==> src/rtl/hex_print_if.sv <==
// hex_print request and transmitter byte-enqueue bundle.
// slave = formatter side, master = requester/transmitter side.
interface hex_print_if #(
  parameter int NIBBLES = 8
);
  logic                   print_start;
  logic [4*NIBBLES-1:0]   value;
  logic                   tx_ready;
  logic                   tx_start;
  logic [7:0]             tx_data;
  logic                   busy;
  logic                   done;

  modport slave (
    input  print_start,
    input  value,
    input  tx_ready,
    output tx_start,
    output tx_data,
    output busy,
    output done
  );

  modport master (
    output print_start,
    output value,
    output tx_ready,
    input  tx_start,
    input  tx_data,
    input  busy,
    input  done
  );
endinterface

==> src/rtl/hex_print.sv <==
// Renders a value as uppercase ASCII hex + CR LF into a UART byte queue.
// Define HEX_PRINT_PREFIX_EN to start every line with "0x".
module hex_print #(
  parameter int NIBBLES = 8
) (
  input  logic      clk,
  input  logic      rst_n,
  hex_print_if.slave bus
);

  localparam int W = 4 * NIBBLES;

  typedef enum logic [2:0] {
    IDLE,
`ifdef HEX_PRINT_PREFIX_EN
    PFX0,
    PFX1,
`endif
    DIGIT,
    CR,
    LF,
    FINISH
  } state_t;

  state_t         state_q;
  state_t         next_d;
  logic [W-1:0]   value_q;
  logic [3:0]     idx_q;
  logic [1:0]     hold_q;
  logic           tx_start_q;
  logic [7:0]     tx_data_q;
  logic           busy_q;
  logic           done_q;
  logic [3:0]     nib_d;
  logic [7:0]     hex_d;
  logic [7:0]     byte_d;

  // Select the nibble addressed by the index, MSB first.
  always_comb begin
    nib_d = '0;
    for (int i = 0; i < NIBBLES; i++) begin
      if (idx_q == 4'(i)) nib_d = value_q[4*i +: 4];
    end
  end

  // Nibble to uppercase ASCII hex.
  always_comb begin
    hex_d = 8'h00;
    unique case (1'b1)
      (nib_d < 4'd10): hex_d = 8'h30 + {4'h0, nib_d};
      default:         hex_d = 8'h37 + {4'h0, nib_d};
    endcase
  end

  // Byte to emit and the state that follows the strobe.
  always_comb begin
    byte_d = 8'h00;
    next_d = state_q;
    unique case (state_q)
`ifdef HEX_PRINT_PREFIX_EN
      PFX0: begin
        byte_d = 8'h30;
        next_d = PFX1;
      end
      PFX1: begin
        byte_d = 8'h78;
        next_d = DIGIT;
      end
`endif
      DIGIT: begin
        byte_d = hex_d;
        next_d = (idx_q == 4'd0) ? CR : DIGIT;
      end
      CR: begin
        byte_d = 8'h0D;
        next_d = LF;
      end
      LF: begin
        byte_d = 8'h0A;
        next_d = FINISH;
      end
      default: begin
        byte_d = 8'h00;
        next_d = state_q;
      end
    endcase
  end

  // Sequencer: accept, pace strobes with a 2-cycle holdoff, finish.
  always_ff @(posedge clk or negedge rst_n) begin
    if (!rst_n) begin
      state_q    <= IDLE;
      value_q    <= '0;
      idx_q      <= 4'd0;
      hold_q     <= 2'd0;
      tx_start_q <= 1'b0;
      tx_data_q  <= 8'h00;
      busy_q     <= 1'b0;
      done_q     <= 1'b0;
    end else begin
      tx_start_q <= 1'b0;
      done_q     <= 1'b0;
      if (hold_q != 2'd0) hold_q <= hold_q - 2'd1;
      unique case (state_q)
        IDLE: begin
          if (bus.print_start) begin
            value_q <= bus.value;
            idx_q   <= 4'(NIBBLES - 1);
            busy_q  <= 1'b1;
            // One idle cycle so the first strobe lands in cycle 3.
            hold_q  <= 2'd1;
`ifdef HEX_PRINT_PREFIX_EN
            state_q <= PFX0;
`else
            state_q <= DIGIT;
`endif
          end
        end
        FINISH: begin
          if (hold_q == 2'd0) begin
            done_q  <= 1'b1;
            busy_q  <= 1'b0;
            state_q <= IDLE;
          end
        end
        default: begin
          if (hold_q == 2'd0 && bus.tx_ready) begin
            tx_start_q <= 1'b1;
            tx_data_q  <= byte_d;
            // Ignore ready in the strobe cycle and the next one.
            hold_q     <= 2'd2;
            state_q    <= next_d;
            if (state_q == DIGIT && idx_q != 4'd0)
              idx_q <= idx_q - 4'd1;
          end
        end
      endcase
    end
  end

  assign bus.tx_start = tx_start_q;
  assign bus.tx_data  = tx_data_q;
  assign bus.busy     = busy_q;
  assign bus.done     = done_q;

endmodule
==> src/flat_wrapper.sv <==
// flat-port wrapper written by rule: the top's interface ports become plain ports
module hex_print_flat 
#(
  parameter int NIBBLES = 8
)
  (clk, rst_n, bus_print_start, bus_value, bus_tx_ready, bus_tx_start, bus_tx_data, bus_busy, bus_done);
  hex_print_if #(.NIBBLES(NIBBLES)) bus_i ();
  input  logic clk;
  input  logic rst_n;
  input wire logic [$bits(bus_i.print_start)-1:0] bus_print_start;
  input wire logic [$bits(bus_i.value)-1:0] bus_value;
  input wire logic [$bits(bus_i.tx_ready)-1:0] bus_tx_ready;
  output wire logic [$bits(bus_i.tx_start)-1:0] bus_tx_start;
  output wire logic [$bits(bus_i.tx_data)-1:0] bus_tx_data;
  output wire logic [$bits(bus_i.busy)-1:0] bus_busy;
  output wire logic [$bits(bus_i.done)-1:0] bus_done;
  assign bus_i.print_start = bus_print_start;
  assign bus_i.value = bus_value;
  assign bus_i.tx_ready = bus_tx_ready;
  assign bus_tx_start = bus_i.tx_start;
  assign bus_tx_data = bus_i.tx_data;
  assign bus_busy = bus_i.busy;
  assign bus_done = bus_i.done;
  hex_print #(.NIBBLES(NIBBLES)) u_core (.clk(clk), .rst_n(rst_n), .bus(bus_i));
endmodule
==> config.mk <==
export PLATFORM = asap7
export DESIGN_NAME = hex_print_flat
export DESIGN_NICKNAME = d
export VERILOG_FILES = /design/src/rtl/hex_print_if.sv /design/src/rtl/hex_print.sv /design/src/flat_wrapper.sv
export SDC_FILE = /design/constraint.sdc
export NUM_CORES = 1
export LEC_CHECK = 0
export ABC_CLOCK_PERIOD_IN_PS = 270
export BUFFER_PORTS_ARGS = -buffer_cell BUFx2_ASAP7_75t_R
export CAP_MARGIN = 15
export CORE_MARGIN = 1.2
export CORE_UTILIZATION = 30
export CORNER = TC
export DETAILED_ROUTE_END_ITERATION = 12
export PLACE_DENSITY = 0.53
export SYNTH_ARGS = -nofsm -noshare
export SYNTH_HDL_FRONTEND = slang
export SYNTH_SLANG_ARGS = --single-unit
==> constraint.sdc <==
# times in ps, capacitances in fF
create_clock -name clk -period 270 [get_ports clk]
set_input_delay 13.5 -clock clk [delete_from_list [all_inputs] [get_ports clk]]
set_output_delay 13.5 -clock clk [all_outputs]
set_load 0.5 [all_outputs]
==> impl_metrics.ini <==
[outcome]
status = finished, violations left
violations = setup timing

[cts]
htreeDepth = 2
cts_buffer_depth = 2
cts_tree = done
worstSkewPairLatency_ps = 59
path_clk_slew_ps = 27
clockRootBuffer = BUFx4
cts_inserted_buffers = 5
cts_sinks = 50

[floorplan]
core-area_sq_um = 126
initial_core_util_pct = 31.2
dieArea_sq_um = 192
die_w_um = 13.9
boundaryPins = 47
rows = 41
fp.dieH_um = 13.9

[global_route]
grt_usage_pct = 5.48
grt_max_degree = 51
grt_pass1_wl_um = 1380
overflow = 0
grt_pass1_vias = 2964

[power_and_ir_drop]
swShare_pct = 37.3
peakVddDrop_uv = 4130
p_int_mw = 0.778
switchingPower_mw = 0.463
p_leak_nw = 38.8
p_clk_share_pct = 8.9
comb_power_share_pct = 56.6
powerDensity_nw_per_um2 = 22800
power_frac_seq_pct = 34.4

[critical_path]
required_ps = 312
critical_path_buf_inv_count = 1
critPathMaxStageDelay_ps = 73
path_max_fanout = 7
critical_path_class = register to register
timing.rr.start = u_core.idx_q[1]$_DFFE_PN0P_
crit_path_start = u_core.idx_q[1]$_DFFE_PN0P_
crit_top_cell = OR3x1
end_kind = register
cp.arrival_ps = 336
start_kind = register
cp_slowest_cell = DFFASRHQNx1
crit_family = simple AND/OR/NAND/NOR gates
path_cells = BUFx3 -> AND3x1 -> AO32x1 -> AND2x2 -> OR3x1 -> OR3x1 -> NOR2x1 -> OR3x1

[min_path]
worstHoldStart = bus_value[27]
hp-class = input port to register

[timing]
slew_viol_final = 0
finalHoldViolations = 0
min_period_ps = 295
skew_ps = 4.48
relSlewSlack_pct = 51.6
clock.fmax_mhz = 3390
rsz0062_at_grt = yes
worst_slack_ps = -24.6
fin_crit_sh_pct = 109
fin_hold_ws_ps = 2.48
tightest_slew_ps = 155
final.setup.tns_ps = -105
setup_viol = 6

[placed_design]
dp_hpwl_um = 635
port_buffers = 45
dp_slack_ps = -23.1
gp_congestion = 0.572

[final_layout]
fin_util_pct = 43.1
syn_to_final_growth_pct = 38.1
drive_above_1_share_pct = 42.8
finalNetCount = 491
diodes = 0

[yosys]
synth_cell_type_count = 39
synth_area_sq_um = 39.4
ys_top_cells_by_area = DFFASRHQNx1 (48%), AO21x1 (8.4%), NOR2x1 (6.9%)
yosys_warnings = 1
ys_seq_elements = 50
ys_seq_area_share_pct = 48.1
yosysTopAreaCell = DFFASRHQNx1
synth.avg_cell_area_sq_um = 0.147
synthCells = 268
yosysTopAreaCellShare_pct = 48.1

[drt]
wire_per_inst_um = 1.57
via_count = 3045
routed_wl_um = 842
ant_nets = 0
drtIter0Drc = 46
drc = 0
avgViaCountPerCell = 5.66
drt_pass1_iterations = 4

[flow_run]
cap_viol_max_count = 0
path summary, 6_finish.rpt:
check                                                     to  slack [ps]  depth (start not counted)
hold reg to reg                  u_core.bus.busy$_DFFE_PN0P_          55                          1
setup reg to reg           u_core.bus.tx_data[1]$_DFFE_PN0P_         -25                          8
max in group asynchronous     u_core.value_q[17]$_DFFE_PN0P_         228                          3
hold / removal                u_core.value_q[27]$_DFFE_PN0P_           2                          4
min in group asynchronous  u_core.bus.tx_data[5]$_DFFE_PN0P_           7                          3
setup / recovery           u_core.bus.tx_data[1]$_DFFE_PN0P_         -25                          8
cell type report:
cell class / count / area [sq um]
flip-flops and latches: 50 / 19.0
clock inverters: 1 / 0.0729
multi-input cells: 172 / 17.1
fillers: 702 / 71.7
repair buffers: 149 / 11.7
clock buffers: 7 / 0.656
inverters: 26 / 1.31
tie cells: 51 / 2.23
well taps: 82 / 2.39
flip-flops by register name, summed over array words and instances (netlist names):
name and cells:
u_core.value_q 32, u_core.bus.tx_data 6, u_core.idx_q 4, u_core.state_q 3, u_core.hold_q 2, u_core.bus.busy 1, u_core.bus.done 1, u_core.bus.tx_start 1
logic make-up after synthesis:
logic type / count (synthesis) / share of synthesized area, %
flip-flops: 50 / 48.1
AO/OA/AOI/OAI: 73 / 19.6
other: 2 / 0.222
AND/OR/NAND/NOR: 98 / 23.1
XOR/XNOR: 1 / 0.444
buffers and inverters: 44 / 8.51
cell usage in the layout, fill, tap and decap left out, types with 2 or more instances in the layout:
| cell type | n |
|---|---|
| AO32x1 | 3 |
| OA21x2 | 9 |
| BUFx4 | 5 |
| TIEHIx1 | 50 |
| INVx1 | 23 |
| OAI21x1 | 7 |
| BUFx6f | 4 |
| OA211x2 | 2 |
| BUFx2 | 111 |
| AND2x2 | 5 |
| OAI22x1 | 4 |
| AO21x1 | 38 |
| AND2x4 | 3 |
| BUFx3 | 35 |
| DFFASRHQNx1 | 50 |
| NAND2x2 | 2 |
| OR3x1 | 8 |
| AND3x1 | 15 |
| OR2x2 | 7 |
| AND5x1 | 5 |
| NAND2x1 | 19 |
| NOR2x1 | 30 |
| AO221x1 | 2 |
tightest hold or removal path: stages:
cell and delay (ps):
BUFx2 15, BUFx2 17, AND3x1 14, AO21x1 18
cells in the mapped netlist (all sizes together):
| library cell | number |
|---|---|
| OAI22 | 4 |
| AND2 | 8 |
| DFFASRHQN | 50 |
| AND3 | 16 |
| OA33 | 1 |
| OA211 | 2 |
| AND4 | 1 |
| TIEHI | 1 |
| AOI211 | 1 |
| NAND2 | 21 |
| AO33 | 1 |
| OR3 | 8 |
| AO21 | 39 |
| INV | 26 |
| OA22 | 1 |
| NOR3 | 1 |
| NOR2 | 31 |
| OAI21 | 7 |
| BUF | 18 |
| AOI221 | 1 |
| AO22 | 1 |
| OA21 | 9 |
| AO32 | 3 |
| TIELO | 1 |
| AND5 | 5 |
| XNOR2 | 1 |
| OR2 | 7 |
| AO221 | 3 |
per-stage QoR:
step / instance area (sq um) / instances / power (mW)
5_1_grt: 54.4 / 538 / 1.30
2_1_floorplan: 41.7 / 317 / 0.957
3_5_place_dp: 48.3 / 459 / 1.10
4_1_cts: 54.2 / 536 / 1.25
6_report: 54.4 / 538 / 1.24
3_3_place_gp: 48.3 / 459 / 1.10
repair_timing:
| item | 4_1_cts | 5_1_grt |
|---|---|---|
| hold buffers | 63 | 1 |
| gates cloned | 1 | 0 |
| setup buffers | 5 | 1 |
| endpoints found under the setup margin | 6 | 7 |
| resized for setup | 1 | 2 |
| hold endpoints to repair | 83 | 1 |
| pin swaps | 5 | 7 |
power groups by stage:
stage	clock network (mW)	registers (mW)	logic (mW)
floorplan	0	0.422	0.535
global placement	0	0.436	0.662
detailed placement	0	0.436	0.664
CTS	0.115	0.429	0.703
global route	0.120	0.436	0.742
finish	0.111	0.428	0.703
metal layers:
layer | GRT usage (%) | wire length [um]
M5 | 1.73 | 34
M4 | 1.45 | 48
M6 | 0 | 0
M7 | 0 | 0
M2 | 12.8 | 349
M3 | 10.8 | 410
Note: power is estimated with default switching activity, not from simulation.
